$ cat src/rtl/uart_tx_arbiter_if.sv
// Signal bundle between byte sources, uart_tx_arbiter and uart_tx.
// slave: the arbiter; master: the clients together with the uart_tx transmitter.
interface uart_tx_arbiter_if #(
    parameter int unsigned NUM_REQ = 4,
    parameter int unsigned OWNER_W = 2
);
    logic [NUM_REQ-1:0]   req;
    logic [8*NUM_REQ-1:0] req_data;
    logic [NUM_REQ-1:0]   gnt;
    logic [NUM_REQ-1:0]   ack;
    logic                 tx_start;
    logic [7:0]           tx_data;
    logic                 tx_busy;
    logic                 tx_done;
    logic                 busy;
    logic [OWNER_W-1:0]   owner;
    logic                 err;

    modport slave (
        input  req, req_data, tx_busy, tx_done,
        output gnt, ack, tx_start, tx_data, busy, owner, err
    );

    modport master (
        output req, req_data, tx_busy, tx_done,
        input  gnt, ack, tx_start, tx_data, busy, owner, err
    );
endinterface

$ cat src/rtl/uart_tx_arbiter.sv
// Round-robin arbiter sharing one uart_tx between NUM_REQ byte sources.
// Optional watchdog enabled by defining UART_ARB_TIMEOUT_EN.
module uart_tx_arbiter #(
    parameter int unsigned NUM_REQ        = 4,
    parameter int unsigned OWNER_W        = 2,
    parameter int unsigned TIMEOUT_CYCLES = 100000
) (
    input logic              clk,
    input logic              reset,
    uart_tx_arbiter_if.slave bus
);

    if (OWNER_W != $clog2(NUM_REQ) || NUM_REQ < 2 || NUM_REQ > 8 || TIMEOUT_CYCLES < 2)
    begin : g_bad_cfg
        $error("uart_tx_arbiter: inconsistent parameters");
    end

    typedef enum logic [1:0] {StIdle, StStart, StWaitBusy, StWaitDone} state_e;

    state_e             state_q;
    logic [OWNER_W-1:0] last_owner_q;
    logic [OWNER_W-1:0] owner_q;
    logic [NUM_REQ-1:0] gnt_q;
    logic [NUM_REQ-1:0] ack_q;
    logic               tx_start_q;
    logic [7:0]         tx_data_q;
    logic               busy_q;

`ifdef UART_ARB_TIMEOUT_EN
    localparam int unsigned TmoW = $clog2(TIMEOUT_CYCLES + 1);
    logic [TmoW-1:0] tmo_cnt_q;
    logic            err_q;
`endif

    // Scan starts just after the previous owner so every source gets a turn.
    logic               winner_valid;
    logic [OWNER_W-1:0] winner;

    always_comb begin
        int unsigned idx;
        idx          = 0;
        winner_valid = 1'b0;
        winner       = '0;
        for (int unsigned k = 1; k <= NUM_REQ; k++) begin
            idx = (32'(last_owner_q) + k) % NUM_REQ;
            if (!winner_valid && bus.req[idx]) begin
                winner_valid = 1'b1;
                winner       = OWNER_W'(idx);
            end
        end
    end

    always_ff @(posedge clk) begin
        if (!reset) begin
            state_q      <= StIdle;
            last_owner_q <= OWNER_W'(NUM_REQ - 1);
            owner_q      <= '0;
            gnt_q        <= '0;
            ack_q        <= '0;
            tx_start_q   <= 1'b0;
            tx_data_q    <= '0;
            busy_q       <= 1'b0;
`ifdef UART_ARB_TIMEOUT_EN
            tmo_cnt_q    <= '0;
            err_q        <= 1'b0;
`endif
        end else begin
            ack_q      <= '0;
            tx_start_q <= 1'b0;
`ifdef UART_ARB_TIMEOUT_EN
            err_q      <= 1'b0;
`endif
            unique case (state_q)
                StIdle: begin
                    if (winner_valid) begin
                        gnt_q     <= NUM_REQ'(1) << winner;
                        owner_q   <= winner;
                        tx_data_q <= bus.req_data[{winner, 3'b000} +: 8];
                        busy_q    <= 1'b1;
                        state_q   <= StStart;
`ifdef UART_ARB_TIMEOUT_EN
                        tmo_cnt_q <= '0;
`endif
                    end
                end
                StStart: begin
                    tx_start_q <= 1'b1;
                    state_q    <= StWaitBusy;
                end
                StWaitBusy, StWaitDone: begin
                    // A done seen before busy still counts as a finished frame.
                    if (bus.tx_done) begin
                        ack_q        <= NUM_REQ'(1) << owner_q;
                        gnt_q        <= '0;
                        last_owner_q <= owner_q;
                        busy_q       <= 1'b0;
                        state_q      <= StIdle;
                    end
`ifdef UART_ARB_TIMEOUT_EN
                    else if (tmo_cnt_q == TmoW'(TIMEOUT_CYCLES - 1)) begin
                        err_q        <= 1'b1;
                        gnt_q        <= '0;
                        last_owner_q <= owner_q;
                        busy_q       <= 1'b0;
                        state_q      <= StIdle;
                    end
`endif
                    else begin
`ifdef UART_ARB_TIMEOUT_EN
                        tmo_cnt_q <= tmo_cnt_q + TmoW'(1);
`endif
                        if (state_q == StWaitBusy && bus.tx_busy) begin
                            state_q <= StWaitDone;
                        end
                    end
                end
                default: state_q <= StIdle;
            endcase
        end
    end

    assign bus.gnt      = gnt_q;
    assign bus.ack      = ack_q;
    assign bus.tx_start = tx_start_q;
    assign bus.tx_data  = tx_data_q;
    assign bus.busy     = busy_q;
    assign bus.owner    = owner_q;
`ifdef UART_ARB_TIMEOUT_EN
    assign bus.err      = err_q;
`else
    assign bus.err      = 1'b0;
`endif

endmodule

$ cat src/flat_wrapper.sv
// flat-port wrapper written by rule: the top's interface ports become plain ports
module uart_tx_arbiter_flat 
#(
    parameter int unsigned NUM_REQ        = 4,
    parameter int unsigned OWNER_W        = 2,
    parameter int unsigned TIMEOUT_CYCLES = 100000
)
  (clk, reset, bus_req, bus_req_data, bus_tx_busy, bus_tx_done, bus_gnt, bus_ack, bus_tx_start, bus_tx_data, bus_busy, bus_owner, bus_err);
  uart_tx_arbiter_if #(.NUM_REQ(NUM_REQ), .OWNER_W(OWNER_W)) bus_i ();
  input logic clk;
  input logic reset;
  input wire logic [$bits(bus_i.req)-1:0] bus_req;
  input wire logic [$bits(bus_i.req_data)-1:0] bus_req_data;
  input wire logic [$bits(bus_i.tx_busy)-1:0] bus_tx_busy;
  input wire logic [$bits(bus_i.tx_done)-1:0] bus_tx_done;
  output wire logic [$bits(bus_i.gnt)-1:0] bus_gnt;
  output wire logic [$bits(bus_i.ack)-1:0] bus_ack;
  output wire logic [$bits(bus_i.tx_start)-1:0] bus_tx_start;
  output wire logic [$bits(bus_i.tx_data)-1:0] bus_tx_data;
  output wire logic [$bits(bus_i.busy)-1:0] bus_busy;
  output wire logic [$bits(bus_i.owner)-1:0] bus_owner;
  output wire logic [$bits(bus_i.err)-1:0] bus_err;
  assign bus_i.req = bus_req;
  assign bus_i.req_data = bus_req_data;
  assign bus_i.tx_busy = bus_tx_busy;
  assign bus_i.tx_done = bus_tx_done;
  assign bus_gnt = bus_i.gnt;
  assign bus_ack = bus_i.ack;
  assign bus_tx_start = bus_i.tx_start;
  assign bus_tx_data = bus_i.tx_data;
  assign bus_busy = bus_i.busy;
  assign bus_owner = bus_i.owner;
  assign bus_err = bus_i.err;
  uart_tx_arbiter #(.NUM_REQ(NUM_REQ), .OWNER_W(OWNER_W), .TIMEOUT_CYCLES(TIMEOUT_CYCLES)) u_core (.clk(clk), .reset(reset), .bus(bus_i));
endmodule
$ cat config.mk
export PLATFORM = ihp-sg13g2
export DESIGN_NAME = uart_tx_arbiter_flat
export DESIGN_NICKNAME = d
export VERILOG_FILES = /design/src/rtl/uart_tx_arbiter_if.sv /design/src/rtl/uart_tx_arbiter.sv /design/src/flat_wrapper.sv
export SDC_FILE = /design/constraint.sdc
export NUM_CORES = 1
export LEC_CHECK = 0
export BUFFER_PORTS_ARGS = -buffer_cell sg13g2_buf_2
export CAP_MARGIN = 20
export CORE_AREA = 18 18 98 85
export DETAILED_ROUTE_END_ITERATION = 10
export DIE_AREA = 0 0 116 103
export PLACE_DENSITY = 0.78
export SKIP_CTS_REPAIR_TIMING = 1
export SYNTH_ARGS = -nofsm -noshare
export SYNTH_HDL_FRONTEND = slang
export SYNTH_SLANG_ARGS = --single-unit
$ cat constraint.sdc
create_clock -name clk -period 2.5 [get_ports clk]
set_clock_uncertainty 0.05 [all_clocks]
set_input_delay 0.25 -clock clk [delete_from_list [all_inputs] [get_ports clk]]
set_output_delay 0.25 -clock clk [all_outputs]
set_load 0.05 [all_outputs]
==> results.yml, run 1 <==
route:
  drt-vias-per-instance: 5.146
  wl_per_cell_microns: 21.03
  drt_iter0_markers: 62
  wl_microns: 5025
  metal4_length_microns: 103
  drc_errors: 0
  vias: 1230
  first_pass_iters: 4
  dr_wl_metal3_microns: 2164
  ant_nets: 0
  wl_metal2_microns: 2757
power_and_ir_drop:
  power.internal_uw: 731.5
  power.switching_uw: 236.0
  power_density_mw_per_mm2: 305.6
  pwr-share-clk_pct: 15.5
  share_comb_of_total_power_pct: 24.2
  p_total_uw: 967.6
  ir_worst_vdd_v: 0.002565
  seq_power_share_pct: 60.3
  switching_share_pct: 24.39
  p_leak_nw: 135.5
yosys:
  synthFlopType: "dfrbpq_1"
  syn_inst: 150
  seq_area_frac_synth_pct: 48.07
  yosysUniqueCellTypes: 28
  synth_area_leaders: "dfrbpq_1 (48%), mux2_2 (5.7%), a221oi_1 (5.3%), o21ai_1 (4.8%), inv_1 (4.7%)"
  synthTopCellsByCount: "dfrbpq_1 (24), inv_1 (21), o21ai_1 (13)"
  synth_top_area_cell: "dfrbpq_1"
  avgSynthCellArea_sq_um: 16.31
  yosys_warnings: 1
  synth_top_area_share_pct: 48.07
  yosysMostFrequentCell: "dfrbpq_1"
  syn_area_sq_mm: 0.002446
  ys_ff_latch: 24
floorplanning:
  num_tap_cells: 0
  die_area_sq_mm: 0.01195
  die_w_microns: 116
  coreArea_sq_mm: 0.005120
  num_rows: 17
  pin_count: 61
  initial_core_util_pct: 47.77
  die_height_microns: 103
critical_path:
  crit_fanout: 8
  critPathRequiredTime_ns: 2.49
  cp_top_family: "compound AO/OA/AOI/OAI gates"
  rr_startpoint: "u_core.last_owner_q[0]$_SDFFE_PN1P_"
  max_stage_delay_ns: 0.40
  arrival_ns: 1.54
  slowest_stage: "a221oi_1"
  path_cells: "nand2b_1 > o21ai_1 > a221oi_1 > buf_1 > mux2_2 > a221oi_1"
  crit_top_cell: "a221oi_1"
  crit_type: "flop to flop"
  crit_path_start_kind: "flop"
  cp_num_buf_inv: 1
  r2r-end: "u_core.bus.tx_data[6]$_SDFFE_PN0P_"
  r2r_slack_ns: 0.96
  reg2reg_depth: 6
  worst_setup_path_end_kind: "flop"
sta:
  fin_ws_ns: 0.9551
  drv_fanout: 0
  min_period_over_period_pct: 61.80
  timing.final.hold_violations: 0
  worst_pin_slew_ns: 0.4683
  fmax_mhz: 647.3
  slew_headroom_pct: 81.32
  tns_ns: 0
  whs_ns: 0.1919
  rsz0062_at_grt: "false"
  slew_violations: 0
  period_needed_ns: 1.545
  setup_viol: 0
placed_design:
  dp.cells: 234
  portBuffers: 59
  gp_congestion: 0.5513
  hpwlAfterDp_microns: 4197
  place_ws_ns: 0.8036
  placedInstanceArea_sq_mm: 0.003094
layout:
  drive_gt1_share_pct: 31.80
  final_nets: 281
  fin_cells: 239
  design_area_sq_mm: 0.003166
  fin_util_pct: 61.84
  synthToLayoutAreaGrowth_pct: 29.45
  antenna_cells: 0
global_routing:
  overflow: 0
  grt_usage_pct: 5.933
  grt_max_degree: 9
  grt_pass1_vias: 1232
  grt_pass1_wl_microns: 7999
  antenna_found_initial: 0
cts:
  clkLatencyLatePin_ns: 0.18
  clk_pin_slew_ns: 0.04
  ctsLongestPathBuffers: 2
  cts-buffers-inserted: 5
  cts_tree: "done"
  htreeDepth: 2
  cts-root-buf: "buf_4"
  cts.sinks: 24
worst_hold_path:
  min-delay-start: "bus_req_data[12]"
  min_path_type: "input port to flop"
  whs_path_depth: 3
  hold_end: "u_core.bus.tx_data[4]$_SDFFE_PN0P_"
status:
  status: "completed"
run:
  cap_violations: 0
[cell usage in the layout (no fill, tap or decap), types with 2 or more instances in the layout]
cell and instances:
buf_2 59, dfrbpq_1 24, tiehi 24, inv_1 21
o21ai_1 13, nand2b_1 12, a21oi_1 11, buf_1 10
a221oi_1 9, nand2_1 9, mux2_2 7, nor2_1 6
or2_1 5, nor3_1 5, buf_4 5, nand3_1 4
a21oi_2 3, and3_1 2, and2_1 2, mux2_1 2
[worst min-delay path, cell delays in order]
cell,delay (ns)
buf_2,0.06
nand2b_1,0.03
a221oi_1,0.05
[area by class of cell]
class | instances | area [sq um]
fill | 291 | 1954
timing repair buffer | 69 | 607.8
tie | 25 | 181.4
multi-input combinational | 95 | 1014
sequential | 24 | 1176
clock buffer | 5 | 72.58
inverter | 21 | 114.3
[how the worst max path moves through the flow]
stage,startpoint,endpoint,cells after the start
2_1_floorplan,bus_req[3],u_core.bus.tx_data[7]$_SDFFE_PN0P_,5
3_3_place_gp,bus_req[3],u_core.bus.tx_data[1]$_SDFFE_PN0P_,6
3_5_place_dp,bus_req[3],u_core.bus.tx_data[4]$_SDFFE_PN0P_,6
4_1_cts,u_core.last_owner_q[0]$_SDFFE_PN1P_,u_core.bus.tx_data[4]$_SDFFE_PN0P_,6
5_1_grt,u_core.last_owner_q[0]$_SDFFE_PN1P_,u_core.bus.tx_data[6]$_SDFFE_PN0P_,6
6_report,u_core.last_owner_q[0]$_SDFFE_PN1P_,u_core.bus.tx_data[6]$_SDFFE_PN0P_,6
[layer usage]
layer / up-vias / global-route usage (%) / part of all wire, %
Metal2: 520 / 15.52 / 55
Metal3: 29 / 9.104 / 43
Metal5: - / 0 / 0
Metal4: 0 / 0 / 2.0
Metal1: 681 / - / -
[power groups by stage]
stage | registers, mW | logic, mW | clock network (mW)
final | 0.583 | 0.235 | 0.150
after global routing | 0.586 | 0.254 | 0.172
after CTS | 0.583 | 0.235 | 0.156
after detailed placement | 0.590 | 0.234 | 0
after global placement | 0.589 | 0.233 | 0
after floorplan | 0.644 | 0.119 | 0
[kinds of logic (layout without fill, tap and decap cells)]
kind of cell    Yosys count  in the layout  share of synthesized area, %
compound gates           37             37                         16.47
simple gates             49             49                         17.80
buf+inv                  29             95                         9.867
mux                       9              9                         7.196
flops                    24             24                         48.07
other cells               2             25                        0.5935
[state kept, by name, indices dropped and copies added (netlist names)]
signal	flops
u_core.bus.tx_data	8
u_core.bus.owner	2
u_core.bus.tx_start	1
u_core.last_owner_q	2
u_core.bus.busy	1
u_core.bus.gnt	4
u_core.state_q	2
u_core.bus.ack	4
No activity file was read; power rests on OpenSTA's default activity.
==> inputs of run 2 (changes only) <==
--- a/config.mk
+++ b/config.mk
@@ -7,10 +7,10 @@
 export LEC_CHECK = 0
 export BUFFER_PORTS_ARGS = -buffer_cell sg13g2_buf_2
 export CAP_MARGIN = 20
-export CORE_AREA = 18 18 98 85
+export CORE_AREA = 18 18 102 88
 export DETAILED_ROUTE_END_ITERATION = 10
-export DIE_AREA = 0 0 116 103
-export PLACE_DENSITY = 0.78
+export DIE_AREA = 0 0 120 106
+export PLACE_DENSITY = 0.75
 export SKIP_CTS_REPAIR_TIMING = 1
 export SYNTH_ARGS = -nofsm -noshare
 export SYNTH_HDL_FRONTEND = slang
==> constraint.sdc (replaced) <==
create_clock -name clk -period 1.3 [get_ports clk]
set_clock_uncertainty 0.05 [all_clocks]
set_input_delay 0.13 -clock clk [delete_from_list [all_inputs] [get_ports clk]]
set_output_delay 0.13 -clock clk [all_outputs]
set_load 0.05 [all_outputs]
==> run 2 against run 1 <==
Against the previous run:
- non-clock buffer count is 10 higher
- register-to-register slack got worse by 0.91 ns
- flip-flop and latch count stayed put
- global-route usage rose by 0.37 points
- sequential power up 92%
- die area up 6.5%
- largest power group unchanged
==> results.yml, run 2 (synthesis gave the netlist of run 1 again) <==
layout:
  register_area_sq_mm: 0.001176
  layout_commonest_cell: "buf_2"
  final_nets: 291
  drive_gt1_share_pct: 32.93
  antenna_cells: 0
  final_cell_mix: "buf_2 (61), dfrbpq_1 (24), tiehi (24)"
  largest_reg_flops: 8
  nFillCells: 331
  multiInputGateArea_sq_mm: 0.001014
  fin_util_pct: 58.27
  synthToLayoutAreaGrowth_pct: 35.39
route:
  wl_microns: 5512
  drt-vias-per-instance: 5.000
  metal4_length_microns: 102
  ant_nets: 0
  drc_errors: 0
  wl_per_cell_microns: 22.14
  wl_metal2_microns: 3188
  drt_iter0_markers: 101
  dr_wl_metal3_microns: 2221
  vias: 1245
  first_pass_iters: 4
power_and_ir_drop:
  p_leak_nw: 164.7
  pwr-share-clk_pct: 15.2
  ir_worst_vdd_v: 0.007754
  share_comb_of_total_power_pct: 26.2
  power_density_mw_per_mm2: 578.7
  seq_power_share_pct: 58.5
  switching_share_pct: 24.68
  power.switching_uw: 473.0
  power.internal_mw: 1.443
global_routing:
  grt_pass1_wl_microns: 8517
  overflow: 0
  grt_usage_pct: 6.300
  antenna_found_initial: 0
  grt_pass1_vias: 1328
  grt_max_degree: 9
sta:
  rsz0062_at_grt: "true"
  setup_viol: 0
  slew_headroom_pct: 90.16
  worst_pin_slew_ns: 0.2467
  min_period_over_period_pct: 96.70
  drv_fanout: 0
  timing.final.hold_violations: 0
  slew_violations: 0
  period_needed_ns: 1.257
  whs_ns: 0.06393
  fmax_mhz: 795.5
cts:
  clk_pin_slew_ns: 0.04
  cts.sinks: 24
  cts_tree: "done"
  cts-root-buf: "buf_4"
  cts-buffers-inserted: 5
  htreeDepth: 2
  clkLatencyLatePin_ns: 0.19
  ctsLongestPathBuffers: 2
critical_path:
  crit_type: "flop to flop"
  critPathRequiredTime_ns: 1.30
  crit_path_start_kind: "flop"
  arrival_ns: 1.26
  r2r_slack_ns: 0.04
  r2r-end: "u_core.bus.tx_data[3]$_SDFFE_PN0P_"
  crit_fanout: 8
  worst_setup_path_end_kind: "flop"
  reg2reg_depth: 7
  rr_startpoint: "u_core.last_owner_q[0]$_SDFFE_PN1P_"
worst_hold_path:
  hold_end: "u_core.bus.tx_data[4]$_SDFFE_PN0P_"
  whs_path_depth: 3
  min-delay-start: "bus_req_data[12]"
  min_path_type: "input port to flop"
floorplanning:
  num_rows: 18
  pin_count: 61
  die_height_microns: 106
  initial_core_util_pct: 43.04
  die_w_microns: 120
  coreArea_sq_mm: 0.005683
  num_tap_cells: 0
  die_area_sq_mm: 0.01272
placed_design:
  gp_congestion: 0.4872
  hpwlAfterDp_microns: 4527
  portBuffers: 59
status:
  status: "completed"
run:
  cap_violations: 0
run 2: cell count changes in the layout (fill, tap and decap cells not counted), sizes merged:
| cell | previous run | this run |
|---|---|---|
| buf | 74 | 84 |
run 2: worst max path at each step:
stage                                        startpoint                                 end  slack, ns  depth (start not counted)
floorplan           u_core.last_owner_q[0]$_SDFFE_PN1P_  u_core.bus.tx_data[7]$_SDFFE_PN0P_       0.17                          6
global placement                             bus_req[3]  u_core.bus.tx_data[7]$_SDFFE_PN0P_       0.05                          7
detailed placement                           bus_req[3]  u_core.bus.tx_data[7]$_SDFFE_PN0P_       0.02                          8
CTS                 u_core.last_owner_q[0]$_SDFFE_PN1P_  u_core.bus.tx_data[7]$_SDFFE_PN0P_       0.03                          8
global route        u_core.last_owner_q[0]$_SDFFE_PN1P_  u_core.bus.tx_data[2]$_SDFFE_PN0P_      -0.06                          7
finish              u_core.last_owner_q[0]$_SDFFE_PN1P_  u_core.bus.tx_data[3]$_SDFFE_PN0P_       0.04                          7
run 2: routing by layer:
layer,GRT usage [%],part of all wire [%],vias up
Metal1,-,-,698
Metal2,17.02,58,533
Metal3,9.153,40,14
Metal4,0.07651,1.9,0
Metal5,0,0,-
run 2: cell type report:
| class | instances | share of cell area (%) |
|---|---|---|
| Clock buffer | 5 | 2.192 |
| Inverter | 21 | 3.452 |
| Multi-Input combinational cell | 95 | 30.63 |
| Sequential cell | 24 | 35.51 |
| Tie cell | 25 | 5.479 |
| Timing Repair Buffer | 79 | 22.74 |
run 2: stage by stage:
| step | worst slack [ns] | cell area, sq um | cells | power, mW | setup TNS (ns) |
|---|---|---|---|---|---|
| 3_5_place_dp | 0.02465 | 3159 | 237 | 1.614 | 0 |
| 2_1_floorplan | 0.1737 | 2613 | 173 | 1.467 | 0 |
| 4_1_cts | 0.03062 | 3231 | 242 | 1.909 | 0 |
| 3_3_place_gp | 0.04951 | 3159 | 237 | 1.608 | 0 |
| 6_report | 0.04292 | 3311 | 249 | 1.916 | 0 |
| 5_1_grt | -0.05964 | 3311 | 249 | 2.007 | -0.3458 |
run 2: critical path, stage by stage, from the launching register on:
cell and delay [ns]:
dfrbpq_1 0.19, nand2b_1 0.08, o21ai_1 0.06, a221oi_1 0.17, buf_4 0.17, buf_16 0.08, mux2_2 0.17, a221oi_1 0.13
run 2: power groups by stage:
| stage | logic (mW) | clock network, mW | registers (mW) |
|---|---|---|---|
| finish | 0.503 | 0.291 | 1.12 |
| CTS | 0.481 | 0.306 | 1.12 |
| detailed placement | 0.480 | 0 | 1.13 |
| global route | 0.546 | 0.334 | 1.13 |
| floorplan | 0.228 | 0 | 1.24 |
| global placement | 0.476 | 0 | 1.13 |
==> inputs of run 3 (changes only) <==
--- a/config.mk
+++ b/config.mk
@@ -8,9 +8,12 @@
 export BUFFER_PORTS_ARGS = -buffer_cell sg13g2_buf_2
 export CAP_MARGIN = 20
 export CORE_AREA = 18 18 102 88
+export CTS_BUF_LIST = sg13g2_buf_4 sg13g2_buf_8 sg13g2_buf_16
 export DETAILED_ROUTE_END_ITERATION = 10
 export DIE_AREA = 0 0 120 106
+export HOLD_SLACK_MARGIN = 0.02
 export PLACE_DENSITY = 0.75
+export SETUP_SLACK_MARGIN = 0.4
 export SKIP_CTS_REPAIR_TIMING = 1
 export SYNTH_ARGS = -nofsm -noshare
 export SYNTH_HDL_FRONTEND = slang
==> run 3 against run 2 <==
Against the previous run:
- clock power is 4% higher
- first-iteration DRC count is 24% lower
- final cell count is 1.6% higher
- critical path type unchanged
==> results.yml, run 3 (synthesis gave the netlist of run 1 again) <==
power_and_ir_drop:
  power.switching_uw: 482.0
  p_total_mw: 1.938
  pwr-share-clk_pct: 15.7
  switching_share_pct: 24.88
  p_leak_nw: 162.4
  power_density_mw_per_mm2: 579.1
  seq_power_share_pct: 58.0
  power.internal_mw: 1.456
  ir_worst_vdd_v: 0.008859
  share_comb_of_total_power_pct: 26.3
floorplanning:
  coreArea_sq_mm: 0.005683
  die_height_microns: 106
  initial_core_util_pct: 43.04
  num_rows: 18
  die_w_microns: 120
  num_tap_cells: 0
  die_area_sq_mm: 0.01272
  pin_count: 61
sta:
  tns_ns: 0
  slew_violations: 0
  period_needed_ns: 1.283
  worst_pin_slew_ns: 0.2196
  fmax_mhz: 779.2
  slew_headroom_pct: 91.24
  min_period_over_period_pct: 98.72
  timing.final.hold_violations: 0
  whs_ns: 0.06467
  drv_fanout: 0
  setup_viol: 0
  rsz0062_at_grt: "true"
cts:
  cts.sinks: 24
  cts-buffers-inserted: 5
  clk_pin_slew_ns: 0.05
  htreeDepth: 2
  cts_tree: "done"
  cts-root-buf: "buf_4"
  ctsLongestPathBuffers: 2
  clkLatencyLatePin_ns: 0.19
critical_path:
  crit_path_start_kind: "flop"
  slowest_stage: "a221oi_1"
  crit_type: "flop to flop"
  critPathRequiredTime_ns: 1.31
  crit_fanout: 8
  r2r_slack_ns: 0.02
  arrival_ns: 1.29
  max_stage_delay_ns: 0.21
  r2r-end: "u_core.bus.tx_data[2]$_SDFFE_PN0P_"
  path_cells: "nand2b_1 > o21ai_1 > a221oi_1 > buf_4 > buf_1 > mux2_2 > a221oi_1"
  reg2reg_depth: 7
  crit_top_cell: "a221oi_1"
  worst_setup_path_end_kind: "flop"
  rr_startpoint: "u_core.last_owner_q[0]$_SDFFE_PN1P_"
run:
  cap_violations: 0
route:
  drt-vias-per-instance: 5.075
  dr_wl_metal3_microns: 2353
  ant_nets: 0
  drt_iter0_markers: 77
  wl_metal2_microns: 3026
  vias: 1284
  metal4_length_microns: 157
  wl_per_cell_microns: 21.89
  wl_microns: 5537
  drc_errors: 0
  first_pass_iters: 4
global_routing:
  overflow: 0
  grt_pass1_wl_microns: 8251
  antenna_found_initial: 0
  grt_max_degree: 9
  grt_usage_pct: 5.988
  grt_pass1_vias: 1310
layout:
  register_area_sq_mm: 0.001179
  largest_reg_flops: 8
  fin_util_pct: 58.88
  design_area_sq_mm: 0.003346
  drive_gt1_share_pct: 34.39
  final_cell_mix: "buf_2 (63), inv_1 (24), tiehi (24)"
  final_nets: 292
  layout_commonest_cell: "buf_2"
  antenna_cells: 0
  multiInputGateArea_sq_mm: 0.001014
  nFillCells: 322
  synthToLayoutAreaGrowth_pct: 36.80
worst_hold_path:
  min-delay-start: "bus_req_data[15]"
  whs_path_depth: 3
  hold_end: "u_core.bus.tx_data[7]$_SDFFE_PN0P_"
  min_path_type: "input port to flop"
placed_design:
  gp_congestion: 0.5308
  placedInstanceArea_sq_mm: 0.003126
  hpwlAfterDp_microns: 4387
  portBuffers: 59
status:
  status: "completed"
==> run 3: cell types whose count changed in the layout (fill, tap and decap cells not counted), moves of 2 or more <==
cell,delta
dfrbpq_2,+2
buf_1,-2
buf_8,+3
buf_2,+2
dfrbpq_1,-2
inv_1,+3
==> run 3: worst max-delay path: cells and delay by family (launching register included) <==
family / cells / cell delay [ns]
simple gates: 1 / 0.08
compound gates: 3 / 0.37
mux: 1 / 0.17
buf+inv: 2 / 0.28
flops: 1 / 0.19
==> run 3: layout make-up <==
| type | instances | share of cell area [%] |
|---|---|---|
| inverters | 21 | 3.416 |
| clock buffers | 5 | 2.169 |
| tie cells | 25 | 5.423 |
| clock inverters | 3 | 0.4881 |
| repair buffers | 80 | 22.94 |
| flip-flops and latches | 24 | 35.25 |
| multi-input cells | 95 | 30.31 |
==> run 3: how the worst max path moves through the flow <==
stage	from	end	slack, ns	cells after the start
6_report	u_core.last_owner_q[0]$_SDFFE_PN1P_	u_core.bus.tx_data[2]$_SDFFE_PN0P_	0.02	7
5_1_grt	u_core.last_owner_q[0]$_SDFFE_PN1P_	u_core.bus.tx_data[2]$_SDFFE_PN0P_	-0.05	7
4_1_cts	u_core.last_owner_q[0]$_SDFFE_PN1P_	u_core.bus.tx_data[5]$_SDFFE_PN0P_	-0.001	7
3_5_place_dp	bus_req[3]	u_core.bus.tx_data[5]$_SDFFE_PN0P_	-0.001	7
3_3_place_gp	bus_req[3]	u_core.bus.tx_data[5]$_SDFFE_PN0P_	0.08	7
2_1_floorplan	u_core.last_owner_q[0]$_SDFFE_PN1P_	u_core.bus.tx_data[7]$_SDFFE_PN0P_	0.17	6
==> run 3: routing by layer <==
metal   GRT usage [%]  share of wire, %  vias to the layer above
Metal3          9.467                42                       24
Metal4         0.1148               2.8                        0
Metal1              -                 -                      707
Metal5              0                 0                        -
Metal2          15.11                55                      553
==> run 3: metrics by stage <==
| step | worst slack, ns | cells |
|---|---|---|
| 3_3_place_gp | 0.08061 | 237 |
| 2_1_floorplan | 0.1741 | 173 |
| 5_1_grt | -0.04930 | 253 |
| 4_1_cts | -0.001396 | 245 |
| 6_report | 0.01669 | 253 |
| 3_5_place_dp | -0.001178 | 237 |
==> run 3: power groups by stage <==
| stage | Clock (mW) | Sequential [mW] | Combinational (mW) |
|---|---|---|---|
| global route | 0.349 | 1.13 | 0.547 |
| global placement | 0 | 1.13 | 0.461 |
| floorplan | 0 | 1.24 | 0.228 |
| finish | 0.304 | 1.12 | 0.509 |
| CTS | 0.320 | 1.12 | 0.467 |
| detailed placement | 0 | 1.14 | 0.466 |
